==> src/rtl/cpu_ce_gen.sv <==
// CPU clock-enable generator: native/alt/turbo rates with contention gating and a
// drain-gap-start sequence so that rate changes never produce a short or doubled CPU clock.
module cpu_ce_gen #(
   parameter int NATIVE_DIV = 16,
   parameter int ALT_DIV    = 27,
   parameter int TURBO_DIV  = 8,
   parameter int GAP_CYCLES = 48
) (
   input  logic       clk_sys,
   input  logic       reset,
   input  logic [1:0] mode_req,
   input  logic       wait_req,
   input  logic       throttle_off,
   output logic       ce_p,
   output logic       ce_n,
   output logic       ce_bus_p,
   output logic       ce_bus_n,
   output logic [1:0] mode_act,
   output logic       switching
);

   typedef enum logic [1:0] {RUN, DRAIN, GAP, START} state_t;

   localparam logic [5:0] NATIVE_MAX  = 6'(NATIVE_DIV - 1);
   localparam logic [5:0] NATIVE_HALF = 6'(NATIVE_DIV / 2);
   localparam logic [5:0] ALT_MAX     = 6'(ALT_DIV - 1);
   localparam logic [5:0] ALT_HALF    = 6'(ALT_DIV / 2);
   localparam logic [5:0] TURBO_MAX   = 6'(TURBO_DIV - 1);
   localparam logic [5:0] TURBO_HALF  = 6'(TURBO_DIV / 2);
   localparam logic [7:0] GAP_LAST    = 8'(GAP_CYCLES - 1);

   state_t     state_q, state_d;
   logic [5:0] base_cnt_q, base_cnt_d;
   logic [5:0] div_cnt_q, div_cnt_d;
   logic [7:0] gap_cnt_q, gap_cnt_d;
   logic [1:0] mode_act_q, mode_act_d;
   logic       cpu_en_q, cpu_en_d;
   logic       half_hit_q, half_hit_d;
   logic       ce_p_q, ce_p_d;
   logic       ce_n_q, ce_n_d;
   logic       ce_bus_p_q, ce_bus_p_d;
   logic       ce_bus_n_q, ce_bus_n_d;

   logic [1:0] mode_req_eff;
   logic [5:0] div_max;
   logic [5:0] div_half;
   logic       run_phase;

   always_comb begin
      mode_req_eff = (mode_req == 2'd3) ? 2'd0 : mode_req;

      case (mode_act_q)
         2'd1:    begin div_max = ALT_MAX;    div_half = ALT_HALF;    end
         2'd2:    begin div_max = TURBO_MAX;  div_half = TURBO_HALF;  end
         default: begin div_max = NATIVE_MAX; div_half = NATIVE_HALF; end
      endcase

      base_cnt_d = (base_cnt_q >= NATIVE_MAX) ? 6'd0 : base_cnt_q + 6'd1;
      div_cnt_d  = (div_cnt_q >= div_max) ? 6'd0 : div_cnt_q + 6'd1;
      half_hit_d = (div_cnt_q == div_half);

      // Contention is decided once per native period, at its start, so a period is all-or-nothing.
      cpu_en_d = cpu_en_q;
      if (mode_act_q != 2'd0) begin
         cpu_en_d = 1'b1;
      end else if (base_cnt_q == 6'd0) begin
         cpu_en_d = ~wait_req | throttle_off;
      end

      state_d    = state_q;
      gap_cnt_d  = gap_cnt_q;
      mode_act_d = mode_act_q;
      case (state_q)
         RUN: begin
            if (mode_req_eff != mode_act_q) state_d = DRAIN;
         end
         // half_hit_q marks the cycle the (possibly suppressed) final ce_n is presented.
         DRAIN: begin
            if (half_hit_q) begin
               state_d   = GAP;
               gap_cnt_d = 8'd0;
            end
         end
         GAP: begin
            if (gap_cnt_q == GAP_LAST) begin
               state_d    = START;
               mode_act_d = mode_req_eff;
            end else begin
               gap_cnt_d = gap_cnt_q + 8'd1;
            end
         end
         START: begin
            if ((mode_act_q != 2'd0) || (base_cnt_q == NATIVE_MAX)) begin
               state_d   = RUN;
               div_cnt_d = 6'd0;
            end
         end
         default: state_d = RUN;
      endcase

      run_phase  = (state_q == RUN) || (state_q == DRAIN);
      ce_p_d     = run_phase && (div_cnt_q == 6'd0) && cpu_en_d;
      ce_n_d     = run_phase && (div_cnt_q == div_half) && cpu_en_d;
      ce_bus_p_d = (base_cnt_q == 6'd0);
      ce_bus_n_d = (base_cnt_q == NATIVE_HALF);
   end

   always_ff @(posedge clk_sys or posedge reset) begin
      if (reset) begin
         state_q    <= RUN;
         base_cnt_q <= 6'd0;
         div_cnt_q  <= 6'd0;
         gap_cnt_q  <= 8'd0;
         mode_act_q <= 2'd0;
         cpu_en_q   <= 1'b1;
         half_hit_q <= 1'b0;
         ce_p_q     <= 1'b0;
         ce_n_q     <= 1'b0;
         ce_bus_p_q <= 1'b0;
         ce_bus_n_q <= 1'b0;
      end else begin
         state_q    <= state_d;
         base_cnt_q <= base_cnt_d;
         div_cnt_q  <= div_cnt_d;
         gap_cnt_q  <= gap_cnt_d;
         mode_act_q <= mode_act_d;
         cpu_en_q   <= cpu_en_d;
         half_hit_q <= half_hit_d;
         ce_p_q     <= ce_p_d;
         ce_n_q     <= ce_n_d;
         ce_bus_p_q <= ce_bus_p_d;
         ce_bus_n_q <= ce_bus_n_d;
      end
   end

   assign ce_p      = ce_p_q;
   assign ce_n      = ce_n_q;
   assign ce_bus_p  = ce_bus_p_q;
   assign ce_bus_n  = ce_bus_n_q;
   assign mode_act  = mode_act_q;
   assign switching = (state_q != RUN);

endmodule

==> config.mk <==
export PLATFORM = asap7
export DESIGN_NAME = cpu_ce_gen
export DESIGN_NICKNAME = d
export VERILOG_FILES = /design/src/rtl/cpu_ce_gen.sv
export SDC_FILE = /design/constraint.sdc
export NUM_CORES = 1
export LEC_CHECK = 0
export ABC_AREA = 1
export BUFFER_PORTS_ARGS = -buffer_cell BUFx4_ASAP7_75t_R
export CAP_MARGIN = 0
export CORE_UTILIZATION = 60
export CORNER = BC
export DETAILED_ROUTE_END_ITERATION = 16
export MAX_ROUTING_LAYER = M5
export PLACE_DENSITY = 0.93
export SYNTH_ARGS = -nofsm -noshare
export SYNTH_HDL_FRONTEND = slang
export SYNTH_SLANG_ARGS = --single-unit
export TNS_END_PERCENT = 5
==> constraint.sdc <==
# times in ps, capacitances in fF
create_clock -name clk_sys -period 360 [get_ports clk_sys]
set_input_delay 36 -clock clk_sys [delete_from_list [all_inputs] [get_ports clk_sys]]
set_output_delay 36 -clock clk_sys [all_outputs]
set_load 1 [all_outputs]
* Word-level counts from Yosys, hierarchy flattened
Index checks and enable logic that the tools add are counted.
Word-level totals: register bits after elaboration 30, bits of input ports 6, output and inout bits 7, logic and storage cells 66
Cells by class: $add $sub $neg 3, $lt $le $gt $ge 2, equal/unequal tests 16, multiplexer cells 17, bitwise operators 2, reduce and logical (&&, ||, !) cells 15
Operators with widths (count):
- 6-bit two-way mux | 4
- 8-bit two-way mux | 2
- 8-bit case mux with 2 select lines | 1
- 6-bit by 1-bit adder with 6-bit output, second input constant | 2
- 6-bit by 4-bit equality test with 1-bit output, second input constant | 2
- 6-bit logical NOT | 2
- 2-bit two-way mux | 5
- 2-bit inequality test, second input constant | 5
- 5-bit case mux with 2 select lines | 1
- 8-bit by 1-bit adder with 8-bit output, second input constant | 1
- 2-bit equality test, second input constant | 4
- 8-bit by 6-bit equality test with 1-bit output, second input constant | 1
- 2-bit case mux with 4 select lines | 1
- 4-bit case mux with 2 select lines | 1
- 6-bit equality test | 1
- 6-bit by 4-bit >= comparator with 1-bit output, second input constant | 1
- 6-bit >= comparator | 1
- 2-bit nonzero test | 3
- 2-bit by 1-bit equality test with 1-bit output, second input constant | 2
- 1-bit logical AND | 4
- 4-bit AND reduction | 1
- 3-bit AND reduction | 1
- 2-bit logical NOT | 1
- 1-bit logical OR | 2
- other kinds (5) | 6

* Longest topological paths before layout
Gate-level depths: netlist of the first run.
depth after elaboration 6, depth in mapped cells 8, mapped depth without buffers 8

* Worst setup path after synthesis of the first run
No wires, ideal clock.
path kind register to register, start point register gap_cnt_q[0], end point register gap_cnt_q[5], setup time 15.0 ps, arrival time 156.2 ps, required time 345.0 ps, setup slack 188.8 ps, stages on the path, launching flop included 8, path buffers 0, period minus slack after synthesis 171.2 ps, cell sequence DFFASRHQNx1 -> NOR2x2 -> NAND3x2 -> NOR2x1 -> XOR2x2 -> NOR2x1 -> NAND2x1 -> NAND2x1
Between the ends: cells in the longest elaborated chain, start to end 3, elaborated cells between the ends (all ways) 6, those cells by class 1 x add/sub; 2 x eq/ne; 2 x mux; 1 x reduce/logical
RTL lines:
- start, declared | line 35 | logic [7:0] gap_cnt_q, gap_cnt_d;
- start signal, assigned | line 125 | gap_cnt_q <= gap_cnt_d;
- 8-bit by 1-bit adder with 8-bit output or 8-bit by 6-bit equality test with 1-bit output (tied branches) | line 89, 85
- 8-bit two-way mux or 2-bit inequality test (tied branches)
- 8-bit case mux with 2 select lines or 3-bit AND reduction (tied branches)
Several ways; a longest one is shown, not always the timed one. The select of a mux whose other input is x is not followed. A chain may end at the register's enable or synchronous reset.

* Final worst setup path of the first run
start point register state_q[1], end point output switching
Between the ends: cells in the longest elaborated chain, start to end 1
RTL lines:
- start, declared | line 32 | state_t state_q, state_d;
- start signal, assigned | line 122 | state_q <= state_d;
- 2-bit nonzero test | line 141 | assign switching = (state_q != RUN);
- end, declared | line 19 | output logic switching
Every way passes these cells.

==> flow_metrics.tcl, run 1 <==
set metrics [dict create \
    r2r_end "gap_cnt_q[5]" \
    critPathKind "register to output port" \
    period_needed_ps 190 \
    dr.pass1.iters 3 \
    synth.avg_cell_area_um2 0.141 \
    maxSlewHeadroom_pct 48.0 \
    cp_top_family "flip-flops" \
    synth_top_area_cell "DFFASRHQNx1" \
    cp.buffers_inverters 1 \
    core_um2 39.6 \
    holdWs_ps 19.7 \
    clk_latency_ps 39 \
    cts_root_buffer "BUFx2" \
    post-route-util_pct 72.1 \
    vdd_drop_max_mv 5.40 \
    final_max_slew_viol_count 0 \
    io_buffer_count 12 \
    period_share_pct 52.7 \
    drc_errors 0 \
    whs_endpoint "cpu_en_q" \
    holdPathStages 4 \
    crit_start "state_q[1]" \
    synth_compound_area_share_pct 11.6 \
    initial_utilization_pct 62.3 \
    cp_data_arrival_time_ps 154 \
    rsz0062_at_grt "false" \
    status "complete, no violations" \
    h-tree-depth 1 \
    routed.top_layer "M5" \
    vias_per_cell 5.69 \
    clock_skew_ps 4.50 \
    num_rows 23 \
    layout_commonest_cell "INVx1" \
    place.gp.congestion 0.529 \
    r2r_cells 6 \
    place_hpwl_um 273 \
    critPathLaunchType "register" \
    drive_gt1_share_pct 25.6 \
    cts_sinks 27 \
    synth_cell_types 27 \
    die_w_um 8.41 \
    setup_tns_ps 0 \
    cts_setup_buffers 0 \
    layout_setup_ws_ps 170 \
    grt_overflow 0 \
    routed_wl_um 344 \
    dr_wl_m3_um 174 \
    p_leak_nw 14.2 \
    final_cell_area_um2 28.5 \
    grt_usage_pct 8.69 \
    drtIter0Drc 19 \
    cts_tree "built" \
    synthSimpleGateAreaFrac_pct 31.7 \
    ys_warn_count 1 \
    pre_cts_ws_ps 178 \
    area_growth_pct 15.6 \
    path_cells "NAND2x1 -> BUFx4" \
    clkTransAtPathRegs_ps 36 \
    total_power_uw 457 \
    syn-instance-count 175 \
    layout.cells.non_filler 261 \
    fmax_mhz 5270 \
    vias 1485 \
    synth_area_um2 24.7 \
    power.density_mw_per_mm2 16000 \
    hold_violations 0 \
    synthTopCellsByArea "DFFASRHQNx1 (41%), NAND2x1 (8.5%), XOR2x2 (7.2%), NOR2x1 (6.4%), INVx1 (5.0%)" \
    most-common-layout-cells "INVx1 (28), DFFASRHQNx1 (27), TIEHIx1 (27)" \
    crit_cells 2 \
    hold_path_startpoint "wait_req" \
    synth_comb_area_leader "simple AND/OR/NAND/NOR gates" \
    worst_slew_pin_slew_ps 167 \
    yosysSeqAreaShare_pct 41.5 \
    synth_fa_ha_area_share_pct 0 \
    placed_cells 257 \
    r2r-start "gap_cnt_q[0]" \
    grt_pass1_vias 1420 \
    top_level_ports 13 \
    required_ps 324 \
    grt_pass1_wl_um 596 \
    reg2reg_slack_ps 176 \
    grt_max_degree 28 \
    synthFlopType "DFFASRHQNx1" \
    path_max_fanout 5 \
    cp_slowest_cell "DFFASRHQNx1" \
    antenna_cells 0 \
    cts-buffers-inserted 3 \
    drv_cap 0 \
    synth_top_area_share_pct 41.5 \
    wl_m4_um 25 \
    min-delay-path-class "input pin to register" \
    post_dp_cell_area_um2 28.2 \
    ys_ff_latch 27 \
    dieArea_um2 70.8 \
    clockBufferDepth 2 \
    die_y_um 8.41 \
    cts_hold_buffers 0 \
    synthArstFlopShare_pct 100 \
    wl_m2_um 138 \
    final_nets 222 \
    end_kind "output port" \
    cts_resized 0 \
    setup_violations 0 \
    antenna_left 0 \
    yosys.area_share.xor_xnor_pct 8.45 \
    wl_per_cell_um 1.32 \
    critPathMaxStageDelay_ps 65 \
]
flip-flops by register name (all words and copies together) (netlist names):
name,cells
gap_cnt_q,8
div_cnt_q,5
base_cnt_q,4
mode_act,2
state_q,2
ce_bus_n,1
ce_bus_p,1
ce_n,1
ce_p,1
cpu_en_q,1
half_hit_q,1
area by class of cell:
| class | instances | area, um2 |
|---|---|---|
| multi-input combinational | 113 | 12.8 |
| sequential | 27 | 10.2 |
| clock buffer | 3 | 0.219 |
| fill | 201 | 11.1 |
| timing repair buffer | 12 | 1.22 |
| clock inverter | 1 | 0.0875 |
| tie | 27 | 1.18 |
| inverter | 32 | 1.46 |
| tap | 46 | 1.34 |
Yosys cell counts (5+ instances only):
cell	instances
AND2x2	8
AO21x1	5
DFFASRHQNx1	27
INVx1	28
NAND2x1	24
NOR2x1	18
NOR3x1	6
OA21x2	5
OAI21x1	6
XOR2x2	11
metal layers:
layer  up-vias  GRT usage (%)
M3          57           13.8
M7           -              -
M6           0              -
M5           0           1.64
M1         594              -
M2         826           15.5
M4           8           1.50
worst max-delay path by stage:
stage              endpoint  slack (ps)
5_1_grt           switching         166
3_3_place_gp   gap_cnt_q[5]         182
4_1_cts           switching         170
2_1_floorplan  gap_cnt_q[5]         189
6_report          switching         170
3_5_place_dp   gap_cnt_q[5]         178
report_power, final:
group / switching [mW] / internal, mW
combinational: 0.144 / 0.110
clock: 0.0359 / 0.0135
sequential: 0.0333 / 0.121
tightest hold or removal path, stage by stage:
cell     delay (ps)
BUFx4            15
NAND2x1           6
NAND2x1          10
NAND3x1           9
kinds of logic after synthesis:
group / after synthesis
and+or+nand+nor: 75
buffers and inverters: 34
AOI/OAI and AO/OA: 25
DFF: 27
other: 1
xor gates and xnor gates: 13
Power figures use the tool's default switching activity.
==> run 2, diff against run 1 <==
- CORE_UTILIZATION: 60 -> 54
- PLACE_DENSITY: 0.93 -> 0.89
- clock period: 360 -> 160 ps (I/O delays scaled with it)
==> flow_metrics.tcl, run 2 (synthesis results as in run 1) <==
set metrics [dict create \
    grt_pass1_vias 1600 \
    vias 1654 \
    seqPwrFrac_pct 26.7 \
    critPathKind "register to register" \
    switching_share_pct 42.6 \
    fmax_mhz 5930 \
    post-route-util_pct 75.0 \
    maxSlewHeadroom_pct 87.6 \
    largest_reg_flops 8 \
    reg2reg_slack_ps -9 \
    post_dp_cell_area_um2 31.7 \
    path_max_fanout 6 \
    cts_root_buffer "BUFx2" \
    top_level_ports 13 \
    die_w_um 8.76 \
    clockBufferDepth 2 \
    final_nets 265 \
    antenna_cells 0 \
    violations "setup timing" \
    hold_violations 0 \
    antenna_left 0 \
    cp_slowest_cell "DFFASRHQNx1" \
    cp_data_arrival_time_ps 198 \
    cts-buffers-inserted 3 \
    layout_setup_ws_ps -8.64 \
    power.density_mw_per_mm2 37300 \
    routed_wl_um 382 \
    worst_slew_pin_slew_ps 39.7 \
    power_frac_comb_pct 64.0 \
    drtIter0Drc 14 \
    cts_sinks 27 \
    dr.pass1.iters 2 \
    most-common-layout-cells "BUFx3 (39), INVx1 (27), DFFASRHQNx1 (27), TIEHIx1 (27), NAND2x1 (23)" \
    vias_per_cell 5.41 \
    r2r_cells 6 \
    reg_top3 "gap_cnt_q (8), div_cnt_q (5), base_cnt_q (4)" \
    p_sw_uw 518 \
    fill_cells 204 \
    layout_commonest_cell "BUFx3" \
    place_hpwl_um 298 \
    area_growth_pct 32.0 \
    clkTransAtPathRegs_ps 36 \
    drc_errors 0 \
    wl_per_cell_um 1.25 \
    drv_cap 0 \
    drive_gt1_share_pct 39.1 \
    initial_utilization_pct 56.9 \
    path_cells "NOR2x1 -> INVx1 -> NAND2x1 -> AOI21x1 -> NAND2x2 -> OA21x2" \
    setup_violations 18 \
    internal-power_uw 697 \
    critPathLaunchType "register" \
    regMostFlops "gap_cnt_q" \
    final_cell_area_um2 32.6 \
    rsz0062_at_grt "true" \
    vdd_drop_max_mv 8.36 \
    period_share_pct 105 \
    num_rows 24 \
    clock_skew_ps 4.70 \
    clk_latency_ps 40 \
    total_power_mw 1.21 \
    h-tree-depth 1 \
    final_max_slew_viol_count 0 \
    io_buffer_count 12 \
    cts_tree "built" \
    required_ps 189 \
    min-delay-path-class "input pin to async pin" \
    power_frac_clock_pct 9.3 \
    period_needed_ps 169 \
    status "complete, but fails checks" \
    crit_start "state_q[1]" \
    grt_overflow 0 \
    grt_usage_pct 8.73 \
    grt_pass1_wl_um 673 \
    end_kind "register" \
    die_y_um 8.76 \
    dieArea_um2 76.7 \
    grt_max_degree 28 \
    r2r-start "state_q[1]" \
    p_leak_nw 18.6 \
    core_um2 43.4 \
    place.gp.congestion 0.535 \
    r2r_end "gap_cnt_q[0]" \
    critPathMaxStageDelay_ps 60 \
]
==> run 2: cell count changes in the layout (fill, tap and decap cells not counted), sizes merged <==
cell  previous run  this run
BUF             15        58
==> run 2: final cells by class <==
class	instances	area [um2]	area share [%]
Clock buffer	3	0.219	0.672
Tie cell	27	1.18	3.63
Clock inverter	1	0.0875	0.269
Tap cell	48	1.40	4.30
Inverter	32	1.47	4.52
Timing Repair Buffer	55	5.12	15.7
Multi-Input combinational cell	113	12.8	39.5
Sequential cell	27	10.2	31.4
==> run 2: critical path, delay by kind of cell, from the launching register on <==
kind | cells | cell delay, ps
buffers and inverters | 1 | 12
AO/OA/AOI/OAI | 2 | 33
flip-flops | 1 | 60
AND/OR/NAND/NOR | 3 | 52
==> run 2: how the worst max path moves through the flow <==
| stage | to | slack [ps] | depth (start not counted) |
|---|---|---|---|
| 4_1_cts | gap_cnt_q[5] | -8 | 6 |
| 2_1_floorplan | gap_cnt_q[5] | -11 | 7 |
| 3_3_place_gp | gap_cnt_q[3] | -3 | 5 |
| 5_1_grt | gap_cnt_q[0] | -14 | 6 |
| 6_report | gap_cnt_q[0] | -9 | 6 |
| 3_5_place_dp | gap_cnt_q[1] | -4 | 5 |
==> run 2: layer usage <==
layer,GRT usage (%),vias up,routed length (um)
M1,-,680,-
M2,16.3,901,155
M3,12.9,65,190
M4,1.29,8,28
M5,2.24,0,7
M6,-,0,0
M7,-,-,0
==> run 2: power by group through the flow <==
stage / registers (mW) / logic (mW) / clock network, mW
2_1_floorplan: 0.347 / 0.513 / 0
3_3_place_gp: 0.329 / 0.733 / 0
3_5_place_dp: 0.331 / 0.741 / 0
4_1_cts: 0.325 / 0.761 / 0.115
5_1_grt: 0.329 / 0.806 / 0.121
6_report: 0.325 / 0.777 / 0.113
==> run 2: timing repair <==
item                                   4_1_cts  5_1_grt
setup endpoints to repair                   18       22
gates resized for setup                      3        4
cloned                                       0        0
hold buffers                                 1        1
pin swaps                                    3        6
setup buffers                                1        2
endpoints found under the hold margin       27        1
==> run 2: metrics by stage <==
| step | worst slack, ps | cells | setup TNS (ps) | hold slack, ps |
|---|---|---|---|---|
| after floorplan | -11.2 | 201 | -33.5 | 29.3 |
| after global placement | -2.73 | 297 | -5.89 | 44.1 |
| after detailed placement | -3.82 | 297 | -19.0 | 44.1 |
| after CTS | -7.66 | 303 | -50.9 | 0.251 |
| after global routing | -13.9 | 306 | -164 | 2.45 |
| final | -8.64 | 306 | -69.8 | 5.24 |
